[src/rtl/misc_pkg.sv]
// Shared scalar word types used across the block.
// Latency: n/a (types only).
// Backpressure: n/a (types only).
package misc_pkg;

    typedef logic [31:0] U32;
    typedef logic [63:0] U64;

endpackage : misc_pkg

[src/rtl/msix_pkg.sv]
// MSI-X generator encodings: FSM states and table field selects.
// Latency: n/a (types and constants only).
// Backpressure: n/a (types and constants only).
package msix_pkg;

    typedef enum logic [1:0] {
        ST_IDLE      = 2'd0,
        ST_SEND      = 2'd1,
        ST_WAIT_DONE = 2'd2
    } msix_state_e;

    typedef enum logic [1:0] {
        CFG_ADDR_LO = 2'd0,
        CFG_ADDR_HI = 2'd1,
        CFG_DATA    = 2'd2,
        CFG_CTRL    = 2'd3
    } msix_cfg_sel_e;

    // Bit of the ctrl word that holds the per-vector mask.
    localparam int CTRL_MASK_BIT = 0;

endpackage : msix_pkg

[src/rtl/msix_rr_arb.sv]
// Round-robin picker: first set request at or after i_ptr, wrapping at NUM_VEC.
// Latency: purely combinational, 0 cycles.
// Backpressure: none; the caller decides when to consume the grant.
//
// Ports:
//   i_req     request vector, one bit per vector
//   i_ptr     index searched first
//   o_gnt_idx granted vector index (0 when o_gnt_vld is low)
//   o_gnt_vld at least one request is set
module msix_rr_arb #(
    parameter  int NUM_VEC = 8,
    localparam int IDXW    = $clog2(NUM_VEC)
) (
    input  logic [NUM_VEC-1:0] i_req,
    input  logic [IDXW-1:0]    i_ptr,
    output logic [IDXW-1:0]    o_gnt_idx,
    output logic               o_gnt_vld
);

    // Walk from the farthest distance down to zero so that the closest
    // request to the pointer is the last assignment and therefore wins.
    always_comb begin
        int w_idx;
        o_gnt_idx = '0;
        o_gnt_vld = 1'b0;
        for (int k = NUM_VEC - 1; k >= 0; k--) begin
            w_idx = int'(i_ptr) + k;
            if (w_idx >= NUM_VEC) begin
                w_idx = w_idx - NUM_VEC;
            end
            if (i_req[w_idx]) begin
                o_gnt_idx = IDXW'(w_idx);
                o_gnt_vld = 1'b1;
            end
        end
    end

endmodule : msix_rr_arb

[src/rtl/msix_intr_gen.sv]
// MSI-X interrupt generator: per-vector addr/data/mask table, pending bits, one DW host write per message.
// Latency: 1 cycle from a visible unmasked pending bit to wr_valid; next pick after wr_done.
// Backpressure: wr_valid/wr_addr/wr_data held stable until wr_ready; one message in flight until wr_done.
//
// Ports:
//   clk, rst_n          sole clock, async active-low reset
//   func_mask           function-level mask of all vectors (only with MSIX_FUNC_MASK_EN defined)
//   intr_req            per-vector one-cycle request pulses
//   cfg_we/idx/sel/wdata table write port (sel: addr_lo, addr_hi, data, ctrl[0]=mask)
//   wr_valid/ready      host write request handshake, wr_addr/wr_data message payload
//   wr_done             host write completion pulse
//   pend, busy          pending bit array, FSM not idle
module msix_intr_gen #(
    parameter  int NUM_VEC = 8,
    localparam int IDXW    = $clog2(NUM_VEC)
) (
    input  logic               clk,
    input  logic               rst_n,
`ifdef MSIX_FUNC_MASK_EN
    input  logic               func_mask,
`endif
    input  logic [NUM_VEC-1:0] intr_req,
    input  logic               cfg_we,
    input  logic [IDXW-1:0]    cfg_idx,
    input  logic [1:0]         cfg_sel,
    input  logic [31:0]        cfg_wdata,
    output logic               wr_valid,
    input  logic               wr_ready,
    output logic [63:0]        wr_addr,
    output logic [31:0]        wr_data,
    input  logic               wr_done,
    output logic [NUM_VEC-1:0] pend,
    output logic               busy
);

    import misc_pkg::*;
    import msix_pkg::*;

    localparam logic [IDXW-1:0] LAST_IDX = IDXW'(NUM_VEC - 1);
    localparam logic [IDXW:0]   VEC_CNT  = (IDXW + 1)'(NUM_VEC);

    U64                 r_tbl_addr [NUM_VEC];
    U32                 r_tbl_data [NUM_VEC];
    logic [NUM_VEC-1:0] r_mask;
    logic [NUM_VEC-1:0] r_pend;
    logic [IDXW-1:0]    r_rr_ptr;
    logic [IDXW-1:0]    r_cur_idx;
    U64                 r_wr_addr;
    U32                 r_wr_data;
    msix_state_e        r_state;

    msix_state_e        w_state_nxt;
    logic               w_func_mask;
    logic               w_cfg_idx_ok;
    logic [NUM_VEC-1:0] w_elig;
    logic [NUM_VEC-1:0] w_clr;
    logic [IDXW-1:0]    w_gnt_idx;
    logic               w_gnt_vld;
    logic               w_load;
    logic               w_hs;

`ifdef MSIX_FUNC_MASK_EN
    assign w_func_mask = func_mask;
`else
    assign w_func_mask = 1'b0;
`endif

    // Non-power-of-two NUM_VEC leaves unused index codes; writes to them are dropped.
    assign w_cfg_idx_ok = ({1'b0, cfg_idx} < VEC_CNT);

    // Mask only gates the pick in IDLE; once a message is latched it goes out regardless.
    assign w_elig = r_pend & ~r_mask & ~{NUM_VEC{w_func_mask}};

    msix_rr_arb #(
        .NUM_VEC (NUM_VEC)
    ) u_arb (
        .i_req     (w_elig),
        .i_ptr     (r_rr_ptr),
        .o_gnt_idx (w_gnt_idx),
        .o_gnt_vld (w_gnt_vld)
    );

    // ---------------- vector table ----------------
    always_ff @(posedge clk or negedge rst_n) begin
        if (!rst_n) begin
            for (int i = 0; i < NUM_VEC; i++) begin
                r_tbl_addr[i] <= '0;
                r_tbl_data[i] <= '0;
            end
            r_mask <= '1;
        end else if (cfg_we && w_cfg_idx_ok) begin
            case (msix_cfg_sel_e'(cfg_sel))
                CFG_ADDR_LO: r_tbl_addr[cfg_idx][31:0]  <= cfg_wdata;
                CFG_ADDR_HI: r_tbl_addr[cfg_idx][63:32] <= cfg_wdata;
                CFG_DATA:    r_tbl_data[cfg_idx]        <= cfg_wdata;
                CFG_CTRL:    r_mask[cfg_idx]            <= cfg_wdata[CTRL_MASK_BIT];
                default:     ;
            endcase
        end
    end

    // ---------------- FSM ----------------
    always_ff @(posedge clk or negedge rst_n) begin
        if (!rst_n) begin
            r_state <= ST_IDLE;
        end else begin
            r_state <= w_state_nxt;
        end
    end

    always_comb begin
        w_state_nxt = r_state;
        w_load      = 1'b0;
        w_hs        = 1'b0;
        case (r_state)
            ST_IDLE: begin
                if (w_gnt_vld) begin
                    w_load      = 1'b1;
                    w_state_nxt = ST_SEND;
                end
            end
            ST_SEND: begin
                if (wr_ready) begin
                    w_hs        = 1'b1;
                    w_state_nxt = ST_WAIT_DONE;
                end
            end
            ST_WAIT_DONE: begin
                if (wr_done) begin
                    w_state_nxt = ST_IDLE;
                end
            end
            default: w_state_nxt = ST_IDLE;
        endcase
    end

    // ---------------- message registers and round-robin pointer ----------------
    always_ff @(posedge clk or negedge rst_n) begin
        if (!rst_n) begin
            r_wr_addr <= '0;
            r_wr_data <= '0;
            r_cur_idx <= '0;
            r_rr_ptr  <= '0;
        end else begin
            // Payload is copied out of the table here, so later table writes
            // to the same vector cannot disturb a message already in flight.
            if (w_load) begin
                r_wr_addr <= r_tbl_addr[w_gnt_idx];
                r_wr_data <= r_tbl_data[w_gnt_idx];
                r_cur_idx <= w_gnt_idx;
            end
            if (w_hs) begin
                r_rr_ptr <= (r_cur_idx == LAST_IDX) ? '0 : r_cur_idx + IDXW'(1);
            end
        end
    end

    // ---------------- pending bits ----------------
    // A request arriving on the same edge as the clear wins, so it is not lost.
    assign w_clr = {{(NUM_VEC-1){1'b0}}, w_hs} << r_cur_idx;

    always_ff @(posedge clk or negedge rst_n) begin
        if (!rst_n) begin
            r_pend <= '0;
        end else begin
            r_pend <= (r_pend & ~w_clr) | intr_req;
        end
    end

    assign wr_valid = (r_state == ST_SEND);
    assign busy     = (r_state != ST_IDLE);
    assign wr_addr  = r_wr_addr;
    assign wr_data  = r_wr_data;
    assign pend     = r_pend;

endmodule : msix_intr_gen

[config.mk]
export PLATFORM = ihp-sg13g2
export DESIGN_NAME = msix_intr_gen
export DESIGN_NICKNAME = d
export VERILOG_FILES = /design/src/rtl/misc_pkg.sv /design/src/rtl/msix_pkg.sv /design/src/rtl/msix_rr_arb.sv /design/src/rtl/msix_intr_gen.sv
export SDC_FILE = /design/constraint.sdc
export NUM_CORES = 1
export LEC_CHECK = 0
export BUFFER_PORTS_ARGS = -buffer_cell sg13g2_buf_2
export CORE_ASPECT_RATIO = 1.2
export CORE_MARGIN = 20
export CORE_UTILIZATION = 50
export CTS_CLUSTER_DIAMETER = 100
export DETAILED_ROUTE_END_ITERATION = 10
export GPL_TIMING_DRIVEN = 0
export PLACE_DENSITY_LB_ADDON = 0.08
export SETUP_SLACK_MARGIN = 0.15
export SKIP_LAST_GASP = 1
export SLEW_MARGIN = 20
export SYNTH_ARGS = -nofsm -noshare
export SYNTH_HDL_FRONTEND = slang
export SYNTH_HIERARCHICAL = 1
export SYNTH_SLANG_ARGS = --single-unit
[constraint.sdc]
create_clock -name clk -period 2.5 [get_ports clk]
set_input_delay 0.25 -clock clk [delete_from_list [all_inputs] [get_ports clk]]
set_output_delay 0.25 -clock clk [all_outputs]
set_load 0.02 [all_outputs]
* Word-level counts from Yosys, hierarchy flattened
Index checks and enable logic that the tools add are counted.
Widths: inputs -> output; s select.
** Cells by class
- Mux-type cells :: 76
- Bitwise operators :: 7
- $add $sub $neg :: 16
- Shifts and indexed selects :: 1
- Equality and inequality tests :: 9
- Order comparisons :: 21
- Reduce and logical (&&, ||, !) cells :: 10
** Operators by type and width (number)
- $bwmux 512 :: 2
- $pmux 512 s2 :: 1
- $demux 64 s3 :: 2
- $mux 32 :: 12
- $bwmux 256 :: 1
- $lt 32x5->1 const B :: 8
- $ge 32x5->1 const B :: 7
- $sub 32x5->32 const B :: 7
- $bmux 64 s3 :: 1
- $mux 64 :: 3
- $bmux 32 s3 :: 1
- $demux 32 s3 :: 1
- $mux 1 :: 29
- $mux 3 :: 9
- $bmux 1 s3 :: 8
- $add 3x3->4 const B :: 4
- $and 8x8->8 :: 2
- $not 8->8 :: 2
- $add 3x2->4 const B :: 2
- $bwmux 8 :: 1
- $ge 4x4->1 const B :: 2
- $not 3->4 :: 2
- $or 8x8->8 :: 1
- $shl 1x3->8 :: 1
- other kinds (20) :: 31
** Storage, ports and cells
- Bits of input ports :: 50
- Register bits after elaboration :: 888
- Word-level logic and storage cells :: 163
- Output and inout bits :: 106

* Longest topological paths before layout
Gate-level depths: netlist (run 1).
- Word-level depth :: 18
- Depth in mapped cells :: 15
- Depth with buffers taken out :: 10

* Modules after synthesis
Netlist (run 1), hierarchy kept.
** Modules (own cells, without submodules)
- msix_intr_gen :: sequential area each 43502.1 sq um, cells each 2625, times used 1, area each 75557.1 sq um
- msix_rr_arb :: sequential area each 0.0 sq um, cells each 141, times used 1, area each 1979.2 sq um

* Worst setup path before layout (run 1)
OpenSTA, ideal clock, no wires.
- Path type :: register to register
- From :: reg r_pend[7] (netlist: pend[7])
- To :: reg r_wr_addr[35] (netlist: wr_addr[35])
- Library setup time :: 0.122 ns
- Arrival time :: 1.918 ns
- Buffers on the path :: 4
- Slack :: 0.460 ns
- Stages on the path, launching flop included :: 14
- Data required time :: 2.378 ns
- Period minus slack after synthesis :: 2.040 ns
- Cells stage by stage :: dfrbpq_1 -> and2_1 -> buf_2 -> mux4_1 -> mux2_2 -> or3_1 -> o21ai_1 -> a21oi_1 -> a221oi_1 -> buf_2 -> buf_2 -> buf_2 -> mux4_1 -> mux2_1
** On the way
- Longest elaborated chain between the ends :: 16
- Elaborated cells on any way between the ends :: 47
- Those cells by class :: mux: 45; bitwise: 2
** Ends and longest elaborated chain
- start: declaration :: RTL line msix_intr_gen.sv:45 : logic [NUM_VEC-1:0] r_pend;
- start signal: assignment :: RTL line msix_intr_gen.sv:166 : r_pend <= (r_pend & ~w_clr) | intr_req;
- $and 8x8->8 * :: RTL line msix_intr_gen.sv:72 : assign w_elig = r_pend & ~r_mask & ~{NUM_VEC{w_func_mask}};
- named net w_elig[7] :: RTL line msix_intr_gen.sv:55 : logic [NUM_VEC-1:0] w_elig;
- $bmux 1 s3 :: RTL line msix_rr_arb.sv:31 : if (i_req[w_idx]) begin
- $mux 1 (not written as such) (2 in series) :: RTL line msix_rr_arb.sv:31
- $mux 3 (7 in series) :: RTL line msix_rr_arb.sv:31
- $mux 3 * :: RTL line msix_rr_arb.sv:31
- named net w_gnt_idx[1] :: RTL line msix_intr_gen.sv:57 : logic [IDXW-1:0] w_gnt_idx;
- $not 3->4 (not written as such) * :: RTL line msix_intr_gen.sv:148 : r_wr_addr <= r_tbl_addr[w_gnt_idx];
- $bmux 64 s3 * :: RTL line msix_intr_gen.sv:148
- $mux 64 (not written as such) * (2 in series) :: RTL line msix_intr_gen.sv:148
- end signal: assignment :: RTL line msix_intr_gen.sv:148
- end: declaration :: RTL line msix_intr_gen.sv:48 : U64 r_wr_addr;
The timed path passes the listed nets; every way through them passes the cells marked *. The select of a mux whose other input is x is not followed.
A chain may end at the register's enable or synchronous reset.

* Worst setup path in the final report (run 1)
- From :: reg r_pend[0] (netlist: pend[0])
- To :: reg r_wr_addr[2] (netlist: wr_addr[2])
Same word-level chain as after synthesis.

==> results of run 1 <==
==> power by group <==
group	internal (mW)	total, mW	switching (mW)
Sequential	23.6	24.7	1.10
Clock	7.54	11.7	4.14
Combinational	20.2	33.8	13.5
==> cell type report <==
| cell class | count | share of cell area [%] |
|---|---|---|
| inverters | 11 | 0.08616 |
| clock buffers | 130 | 6.512 |
| multi-input cells | 1561 | 32.04 |
| clock inverters | 1 | 0.008014 |
| plain buffers | 306 | 6.616 |
| flip-flops and latches | 888 | 48.05 |
| repair buffers | 560 | 6.682 |
==> sequential cells by signal, indices dropped and copies added (netlist names), 3 cells and up <==
| name | cells |
|---|---|
| wr_addr | 64 |
| r_mask | 8 |
| r_rr_ptr | 3 |
| r_tbl_data | 256 |
| pend | 8 |
| wr_data | 32 |
| r_cur_idx | 3 |
| r_tbl_addr | 512 |
==> per-stage QoR <==
step           cell area, sq um  power, mW  hold slack (ns)  instances
6_report                  90560      70.16           0.1024       3457
3_3_place_gp              78610      51.00           0.2976       2884
2_1_floorplan             77540      43.31           0.2780       2766
3_5_place_dp              81340      52.40           0.2991       3261
5_1_grt                   90560      72.51          0.02331       3457
4_1_cts                   89810      68.97          0.01752       3433
==> layout by cell type (no fill, tap or decap), types with 3 or more instances in the layout <==
cell and count:
buf_4 58, nand4_1 3, inv_1 9, or2_1 4
mux4_1 106, a21o_1 15, mux2_2 9, nor3_1 20
dfrbpq_1 880, dlygate4sd3_1 8, or4_1 5, and2_2 5
a221oi_1 3, buf_16 217, nor2_1 16, nand3_1 3
buf_2 174, dfrbpq_2 8, o21ai_1 23, nor4_1 6
nand2b_1 16, buf_1 439, and2_1 4, mux2_1 1265
a21oi_1 9, or3_1 10, nor2_2 3, a22oi_1 8
nand2_1 12, buf_8 100
==> final timing paths <==
| path | endpoint | slack, ns |
|---|---|---|
| hold reg to reg | r_rr_ptr[0] | 0.30 |
| setup reg to reg | wr_addr[2] | -0.21 |
| min in group asynchronous | r_tbl_addr[63] | 0.55 |
| hold / removal | r_state[1] | 0.10 |
| setup / recovery | wr_addr[2] | -0.21 |
| max in group asynchronous | r_tbl_data[109] | 0.74 |
==> logic make-up after synthesis <==
kind of cell           after synthesis  synth area share (%)
multiplexers                      1380                 35.03
flip-flops                         888                 56.11
buffers and inverters              317                 6.510
AND/OR/NAND/NOR                    118                 1.481
AO/OA/AOI/OAI                       59                0.7999
XOR/XNOR                             4               0.07488
==> critical path, stage by stage (launching register included) <==
cell and delay (ns):
dfrbpq_2 0.19, and2_1 0.10, buf_8 0.08, buf_8 0.08
mux4_1 0.22, buf_2 0.11, buf_1 0.07, mux2_1 0.10
a22oi_1 0.08, o21ai_1 0.11, a21oi_1 0.05, a221oi_1 0.25
buf_8 0.17, buf_1 0.15, buf_1 0.38, mux4_1 0.29
mux2_1 0.15
==> routing by layer <==
layer / global-route usage, % / vias to the layer above / share of wire [%]
Metal1: - / 12280 / -
Metal2: 29.25 / 12440 / 54
Metal3: 18.96 / 385 / 44
Metal4: 0.1887 / 9 / 1.8
Metal5: 0 / - / 0.026
==> repair_timing <==
item,in CTS,in global routing
pin swaps,5,7
hold buffers,8,0
endpoints found under the setup margin,100,99
hold endpoints to repair,8,0
setup buffers,33,24
gates resized for setup,302,49
==> out/metrics.csv, run 1 <==
stage,metric,value,unit
status,outcome,"finished, violations left",
status,failing checks,"fanout limit, setup timing",
clock_network,"Clk pin slew, worst setup/hold paths",0.03,ns
worst_hold_path,hold depth,3,
synth,Synth Instances,2766,
final_layout,Reg area,43520,sq um
sta,"Slew Viols, Final",0,
global_route,GRT overflow,0,
pwr,PwrDens,774.8,nW/um^2
global_route,number of global-route vias before repair,27540,
floorplanning,boundary pin count,156,
final_layout,ant diodes,0,
synth,#FFs+latches synth,888,
global_route,largest net degree at the start of global routing,17,
floorplanning,placeable core area,153400,sq um
floorplanning,Die Wd,399.5,um
final_layout,multi-input logic area,29020,sq um
synth,sequential fraction of the synthesis area,56.11,%
synth,"count leader, synth",mux2_1,
detailed_routing,Metal2 WL,94390,um
placement,pre-CTS setup slack,-1.574,ns
worst_setup_path,FF-to-FF path depth,16,
detailed_routing,Post-Route WL,174700,um
synth,Syn Std Cell Area,77540,sq um
final_layout,Fill cells,7054,
floorplanning,Die H,471.4,um
detailed_routing,Metal3 WL,77110,um
worst_setup_path,critical path arrival,2.95,ns
worst_setup_path,Worst setup SP type,register,
detailed_routing,DR pass1 iterations,5,
global_route,initial antenna violation count,1,
worst_setup_path,Reg2Reg Launch Point,pend[0],
worst_setup_path,CP max FO,8,
synth,dominant cells by area after synthesis,"dfrbpq_1 56%, mux2_1 30%, mux4_1 5.2%",
floorplanning,row count,113,
clock_network,Skew-Pair Late Insertion Delay,0.36,ns
flow_run,max-cap violations,0,
detailed_routing,initial drt markers,1288,
worst_hold_path,Hold Startpoint,wr_done,
detailed_routing,antenna-violating nets left,0,
clock_network,CTS tree,built,
synth,"top cells by count, synth","1271 x mux2_1, 888 x dfrbpq_1, 108 x buf_1",
final_layout,synth-to-layout area growth,16.79,%
synth,ys flop type,dfrbpq_1,
floorplanning,Initial Util,50.56,%
sta,Setup TNS,-13.36,ns
clock_network,Num CTS Buffers,129,
sta,relative slew slack,81.36,%
worst_hold_path,Hold/Removal Path Class,input port to register,
detailed_routing,wire per inst,50.54,um
floorplanning,tap cell count,0,
sta,f_max,368.7,MHz
synth,syn nets,2816,
clock_network,clk buf depth,3,
sta,Setup Skew,0.005944,ns
placement,DP Wirelength,136200,um
final_layout,layout cell share with drive strength beyond 1,16.86,%
sta,"Min Clock Period, post-route",2.713,ns
sta,Worst Tran Pin Value,0.4673,ns
worst_setup_path,Critical Path Sink Type,register,
clock_network,CTS sink cnt,888,
worst_setup_path,"Req. time, crit path",2.74,ns
sta,max-fanout violation count,1,
global_route,first-pass GRT wire length,247300,um
final_layout,Nets,3507,
clock_network,Root Buffer,buf_16,
placement,port buffer count,118,
clock_network,H-tree levels,4,
worst_setup_path,crit path from,pend[0],
global_route,GRT Overall Usage,11.85,%
pwr,worst supply voltage drop on vdd,0.02766,V
detailed_routing,Metal4 WL,3173,um
placement,GP Congestion,0.4891,
sta,Final Setup Violations,96,
floorplanning,Die ar.,188300,sq um
synth,largest area contributor in the netlist,dfrbpq_1,
pwr,P_leak,4796,nW
detailed_routing,Post-route DRC,0,
worst_setup_path,critical path class,register to register,
sta,final hold violation count,0,
synth,synthesis warning total,4,
sta,RSZ-0062 raised after global routing,true,
detailed_routing,via count,25110,
final_layout,Util after Layout,59.05,%
sta,PnR worst setup slack,-0.2125,ns
sta,period utilisation layout,108.5,%
synth,Synth top area share,56.11,%
synth,Post-Syn Area per Cell,28.03,sq um
detailed_routing,DR vias/cell,7.264,
synth,count of cell types in the netlist,36,
Power figures use the tool's default switching activity.
==> run 2: changes to the inputs <==
SLEW_MARGIN = 10   (was 20)
SYNTH_HIERARCHICAL = not set   (was 1)
==> out/metrics.csv, run 2 <==
stage,metric,value,unit,change
global_route,Metal4 usage,0.3658,%,+0.18 points
synth,"top cells by count, synth","1261 x mux2_1, 888 x dfrbpq_1, 221 x buf_1",,
worst_setup_path,crit path max-delay cell type,mux4_1,,
worst_hold_path,Hold/Removal Path Class,input port to register,,
detailed_routing,initial drt markers,1501,,+17%
global_route,Metal2 Track Usage GR,29.48,%,+0.24 points
placement,DP Wirelength,136000,um,-0.17%
global_route,first-pass GRT wire length,249600,um,+0.92%
floorplanning,Die Wd,397.8,um,-0.43%
detailed_routing,antenna-violating nets left,0,,unchanged
sta,"Min Clock Period, post-route",2.468,ns,-0.2447 ns
synth,Synth Instances,2780,,+0.51%
pwr,Pwr Total,73.43,mW,+4.7%
synth,Synth top area share,56.65,%,+0.54 points
worst_setup_path,"Req. time, crit path",2.75,ns,about the same
final_layout,Util after Layout,59.09,%,about the same
pwr,worst supply voltage drop on vdd,0.01934,V,-30%
worst_setup_path,critical path class,register to register,,
synth,largest area contributor in the netlist,dfrbpq_1,,
final_layout,ant diodes,0,,unchanged
sta,RSZ-0062 raised after global routing,true,,
detailed_routing,DR vias/cell,7.401,,+1.9%
detailed_routing,Metal2 WL,92800,um,-1.7%
floorplanning,placeable core area,151200,sq um,-1.4%
worst_setup_path,crit-path cells,buf_8 -> buf_1 -> buf_2 -> mux2_1 -> o21ai_1 -> o21ai_1 -> a21oi_1 -> a221oi_1 -> o21ai_1 -> buf_8 -> buf_16 -> buf_8 -> buf_8 -> buf_8 -> mux4_1 -> mux2_1,,
clock_network,Skew-Pair Late Insertion Delay,0.36,ns,about the same
final_layout,Top reg by flops,r_tbl_addr,,
final_layout,layout cell share with drive strength beyond 1,13.58,%,-3.3 points
sta,Setup Skew,0.009106,ns,+0.003162 ns
sta,Worst Tran Pin Value,0.4529,ns,-0.01436 ns
flow_run,max-cap violations,0,,unchanged
worst_setup_path,Worst setup SP type,register,,
floorplanning,tap cell count,0,,unchanged
final_layout,most frequent cells in the layout,"1260 x mux2_1, 883 x dfrbpq_1, 539 x buf_1, 212 x buf_16, 150 x buf_2",,
sta,f_max,405.2,MHz,+9.9%
global_route,initial antenna violation count,2,,+1
sta,period utilisation layout,98.71,%,-9.8 points
sta,max-fanout violation count,1,,unchanged
floorplanning,boundary pin count,156,,unchanged
global_route,GRT Overall Usage,12.04,%,+0.19 points
pwr,PwrDens,821.9,nW/um^2,+6.1%
global_route,GR Layer Usage Metal3,19.30,%,+0.35 points
final_layout,Nets,3520,,+0.37%
synth,"count leader, synth",mux2_1,,
global_route,GRT overflow,0,,unchanged
sta,relative slew slack,81.94,%,+0.57 points
placement,port buffer count,120,,+1.7%
sta,Final Setup Violations,0,,-100%
detailed_routing,wire per inst,50.84,um,+0.58%
worst_setup_path,CP max FO,8,,unchanged
clock_network,Num CTS Buffers,128,,-0.78%
clock_network,CTS sink cnt,888,,unchanged
synth,ys flop type,dfrbpq_1,,
placement,GP Congestion,0.4878,,-0.27%
synth,count of cell types in the netlist,36,,unchanged
detailed_routing,DR pass1 iterations,6,,+1
final_layout,synth-to-layout area growth,16.34,%,
status,outcome,"finished, violations left",,
synth,Post-Syn Area per Cell,27.62,sq um,-1.5%
worst_setup_path,critical path arrival,2.71,ns,-0.24 ns
worst_setup_path,CP most frequent cell,buf_8,,
worst_setup_path,worst path bufs/invs,8,,+1
global_route,largest net degree at the start of global routing,17,,unchanged
clock_network,clk buf depth,3,,unchanged
synth,sequential fraction of the synthesis area,56.65,%,+0.54 points
detailed_routing,Metal4 WL,4875,um,+54%
sta,"Slew Viols, Final",0,,unchanged
synth,dominant cells by area after synthesis,"dfrbpq_1 57%, mux2_1 30%, mux4_1 5.4%",,
synth,syn nets,2830,,+0.50%
synth,#FFs+latches synth,888,,unchanged
detailed_routing,Post-route DRC,0,,unchanged
sta,final hold violation count,0,,unchanged
final_layout,"Design Area, Final",89340,sq um,-1.3%
synth,synthesis warning total,1,,-3
global_route,number of global-route vias before repair,27460,,-0.30%
worst_setup_path,Crit path max-delay family,buffers and inverters,,
clock_network,CTS tree,built,,
final_layout,Largest register FFs,512,,unchanged
floorplanning,Die H,469.3,um,-0.44%
worst_setup_path,Critical Path Sink Type,register,,
floorplanning,row count,112,,-0.88%
clock_network,Root Buffer,buf_16,,
final_layout,Fill cells,6936,,-1.7%
synth,Syn Std Cell Area,76790,sq um,-0.96%
pwr,P_leak,4688,nW,-2.2%
detailed_routing,Post-Route WL,176400,um,+0.93%
clock_network,"Clk pin slew, worst setup/hold paths",0.03,ns,about the same
detailed_routing,Metal3 WL,78670,um,+2.0%
placement,placed cell area,80540,sq um,-0.98%
clock_network,H-tree levels,4,,unchanged
final_layout,"commonest non-fill, non-tap cell in the layout",mux2_1,,
status,failing checks,fanout limit,,
worst_setup_path,Worst path max stage delay,0.30,ns,-0.08 ns
global_route,gr busiest metal,Metal2,,
floorplanning,Initial Util,50.79,%,+0.23 points
detailed_routing,via count,25670,,+2.2%
floorplanning,Die ar.,186700,sq um,-0.87%
run 2: cell types whose count changed after synthesis, sizes merged, moves of 5 or more:
cell / before / now
nand3: 3 / 8
a21o: 15 / 9
mux2: 1274 / 1262
buf: 306 / 312
nor2: 19 / 41
nor3: 20 / 13
nand2: 14 / 33
or3: 10 / 1
run 2: layout make-up:
type                            count  area (sq um)  share of cell area, %
Timing Repair Buffer              560          6565                  7.348
Multi-Input combinational cell   1572         28880                  32.33
Sequential cell                   888         43510                  48.70
Inverter                            8         88.91                0.09952
Clock buffer                      129          5851                  6.550
Buffer                            312          4440                  4.970
run 2: power by group:
group          internal (mW)  switching (mW)
Clock                   7.48            4.15
Sequential              23.6            1.08
Combinational           23.2            13.9
run 2: timing repair:
action,in CTS,in global routing
hold endpoints to repair,8,1
setup buffers,48,16
pin swaps,9,5
setup endpoints to repair,100,96
resized for setup,253,35
hold buffers,8,1
run 2: tightest hold or removal path: stages:
cell and delay [ns]:
buf_2 0.05, nand2b_1 0.06, o21ai_1 0.05
run 2: through the flow:
stage / hold slack (ns) / cells / setup slack [ns] / TNS (ns)
2_1_floorplan: 0.2626 / 2780 / 0.5061 / 0
3_3_place_gp: 0.2774 / 2900 / -8.562 / -7075.96
3_5_place_dp: 0.2822 / 3267 / -1.229 / -74.44
4_1_cts: 0.009322 / 3452 / -0.003889 / -0.003889
5_1_grt: 0.03282 / 3469 / -0.1339 / -7.714
6_report: 0.09481 / 3469 / 0.03219 / 0
run 2: cells by family (layout without fill, tap and decap cells):
| family | Yosys count | in the layout | synth area share [%] |
|---|---|---|---|
| simple gates | 143 | 143 | 1.588 |
| xor+xnor | 4 | 4 | 0.07561 |
| flops | 888 | 888 | 56.65 |
| mux | 1370 | 1370 | 35.18 |
| buf+inv | 320 | 1009 | 5.770 |
| compound gates | 55 | 55 | 0.7368 |
run 2: final timing paths:
| kind | slack [ns] | cells after the start | to | start |
|---|---|---|---|---|
| max | 0.03 | 16 | wr_addr[61] | r_rr_ptr[2] |
| min reg2reg | 0.29 | 2 | r_tbl_addr[384] | r_tbl_addr[384] |
| min | 0.09 | 3 | r_state[1] | wr_done |
| max in group asynchronous | 0.77 | 7 | r_tbl_data[120] | rst_n |
| max reg2reg | 0.03 | 16 | wr_addr[61] | r_rr_ptr[2] |
| min in group asynchronous | 0.85 | 4 | wr_data[13] | rst_n |
run 2: layer usage:
metal	vias up	part of all wire, %
Metal2	12780	53
Metal1	12290	-
Metal4	4	2.8
Metal5	-	0.0040
Metal3	597	45
==> run 3: changes to the inputs <==
HOLD_SLACK_MARGIN = 0.08   (was not set)
SYNTH_HIERARCHICAL = 1   (was not set)
==> out/metrics.csv, run 3 (synthesis results as in run 1) <==
stage,metric,value,unit,change
status,outcome,"finished, violations left",,
status,failing checks,"fanout limit, setup timing",,
sta,final hold violation count,0,,unchanged
clock_network,CTS tree,built,,
detailed_routing,Post-route DRC,0,,unchanged
sta,Setup TNS,-12.76,ns,-12.76 ns
clock_network,Root Buffer,buf_16,,
clock_network,Num CTS Buffers,129,,+0.78%
worst_hold_path,WHS Endpoint,r_mask[1],,
worst_setup_path,critical path class,register to register,,
clock_network,Skew-Pair Late Insertion Delay,0.36,ns,about the same
final_layout,Nets,3511,,-0.26%
detailed_routing,via count,25140,,-2.1%
final_layout,synth-to-layout area growth,16.88,%,
worst_setup_path,CP max FO,8,,unchanged
global_route,first-pass GRT wire length,247400,um,-0.87%
final_layout,most frequent cells in the layout,"1265 x mux2_1, 880 x dfrbpq_1, 439 x buf_1, 217 x buf_16, 174 x buf_2",,
global_route,GRT overflow,0,,unchanged
final_layout,layout cell share with drive strength beyond 1,16.84,%,+3.3 points
worst_setup_path,Reg2Reg Launch Point,pend[0],,
global_route,largest net degree at the start of global routing,17,,unchanged
floorplanning,boundary pin count,156,,unchanged
worst_hold_path,Hold/Removal Path Class,input port to register,,
sta,Worst Tran Pin Value,0.4703,ns,+0.01740 ns
worst_hold_path,Hold Startpoint,cfg_idx[1],,
floorplanning,Die H,471.4,um,+0.44%
clock_network,"Clk pin slew, worst setup/hold paths",0.03,ns,about the same
pwr,worst supply voltage drop on vdd,0.02762,V,+43%
detailed_routing,wire per inst,50.53,um,-0.61%
floorplanning,row count,113,,+0.89%
worst_setup_path,capturing point of the worst reg2reg path,wr_addr[2],,
floorplanning,tap cell count,0,,unchanged
final_layout,ant diodes,0,,unchanged
final_layout,Top reg by flops,r_tbl_addr,,
worst_hold_path,hold depth,3,,unchanged
sta,Final Setup Violations,96,,+96
placement,GP Congestion,0.4891,,+0.27%
placement,placed cell area,81340,sq um,+0.99%
global_route,initial antenna violation count,1,,-1
detailed_routing,Metal2 WL,94690,um,+2.0%
final_layout,Largest register FFs,512,,unchanged
placement,port buffer count,118,,-1.7%
worst_setup_path,FF-to-FF path depth,16,,unchanged
sta,"Slew Viols, Final",0,,unchanged
sta,Setup Skew,0.006964,ns,-0.002142 ns
worst_setup_path,"reg-to-reg slack, setup",-0.20,ns,-0.23 ns
detailed_routing,Post-Route WL,174900,um,-0.84%
placement,DP Wirelength,136200,um,+0.17%
final_layout,"Design Area, Final",90620,sq um,+1.4%
pwr,PwrDens,774.1,nW/um^2,-5.8%
worst_setup_path,critical path arrival,2.93,ns,+0.22 ns
sta,period utilisation layout,107.9,%,+9.2 points
detailed_routing,initial drt markers,1392,,-7.3%
floorplanning,Initial Util,50.56,%,-0.23 points
clock_network,clk buf depth,3,,unchanged
pwr,Pwr Total,70.15,mW,-4.5%
clock_network,H-tree levels,4,,unchanged
sta,"Min Clock Period, post-route",2.698,ns,+0.2300 ns
detailed_routing,DR pass1 iterations,7,,+1
sta,max-fanout violation count,1,,unchanged
sta,RSZ-0062 raised after global routing,true,,
detailed_routing,Metal3 WL,77230,um,-1.8%
pwr,P_leak,4793,nW,+2.2%
flow_run,max-cap violations,0,,unchanged
floorplanning,Die Wd,399.5,um,+0.43%
worst_setup_path,Critical Path Sink Type,register,,
worst_setup_path,Worst setup SP type,register,,
detailed_routing,Metal4 WL,2949,um,-40%
final_layout,"commonest non-fill, non-tap cell in the layout",mux2_1,,
floorplanning,Die ar.,188300,sq um,+0.88%
floorplanning,placeable core area,153400,sq um,+1.4%
detailed_routing,uppermost layer routed,Metal5,,
sta,f_max,370.7,MHz,-8.5%
global_route,number of global-route vias before repair,27550,,+0.35%
detailed_routing,DR vias/cell,7.265,,-1.8%
global_route,GRT Overall Usage,11.85,%,-0.18 points
final_layout,Util after Layout,59.09,%,about the same
sta,PnR worst setup slack,-0.1979,ns,-0.2300 ns
clock_network,CTS sink cnt,888,,unchanged
worst_setup_path,"Req. time, crit path",2.74,ns,about the same
detailed_routing,antenna-violating nets left,0,,unchanged
sta,relative slew slack,81.24,%,-0.69 points
-- run 3: power by group --
part	switching (mW)	internal, mW
Clock	4.14	7.54
Sequential	1.10	23.6
Combinational	13.5	20.2
-- run 3: final cells by class --
type / instances / area, sq um
multi-input combinational: 1561 / 29020
fill: 7048 / 62740
clock inverter: 1 / 7.258
clock buffer: 130 / 5897
buffer: 306 / 5991
inverter: 11 / 78.02
timing repair buffer: 564 / 6116
sequential: 888 / 43520
-- run 3: worst max-delay path: stages (launching register included) --
cell      delay [ns]
dfrbpq_2        0.19
and2_1          0.10
buf_8           0.08
buf_8           0.08
mux4_1          0.22
buf_2           0.11
buf_1           0.07
mux2_1          0.10
a22oi_1         0.08
o21ai_1         0.11
a21oi_1         0.05
a221oi_1        0.26
buf_8           0.17
buf_1           0.15
buf_1           0.37
mux4_1          0.28
mux2_1          0.15
-- run 3: how the worst max path moves through the flow --
stage	from	to	slack [ns]	depth (start not counted)
floorplan	pend[7]	wr_addr[35]	0.46	13
global placement	rst_n	wr_addr[55]	-8.74	1
detailed placement	r_rr_ptr[1]	wr_addr[41]	-1.57	18
CTS	r_rr_ptr[1]	wr_addr[16]	-0.27	16
global route	pend[7]	wr_addr[35]	-0.37	17
finish	pend[0]	wr_addr[2]	-0.20	16
-- run 3: timing repair --
action,CTS,global route
hold buffers,11,1
endpoints found under the setup margin,100,99
pin swaps,5,7
setup buffers,33,24
gates resized for setup,302,49
endpoints found under the hold margin,11,1
-- run 3: stage by stage --
step | hold WS (ns) | worst slack [ns] | cells
after global routing | 0.08596 | -0.3679 | 3461
after detailed placement | 0.2991 | -1.574 | 3261
after CTS | 0.08049 | -0.2725 | 3436
final | 0.1577 | -0.1979 | 3461
after floorplan | 0.2780 | 0.4598 | 2766
after global placement | 0.2976 | -8.741 | 2884
-- run 3: routing by layer --
layer / up-vias / global-route usage (%)
Metal1: 12300 / -
Metal2: 12480 / 29.25
Metal3: 371 / 18.96
Metal4: 2 / 0.1887
Metal5: - / 0
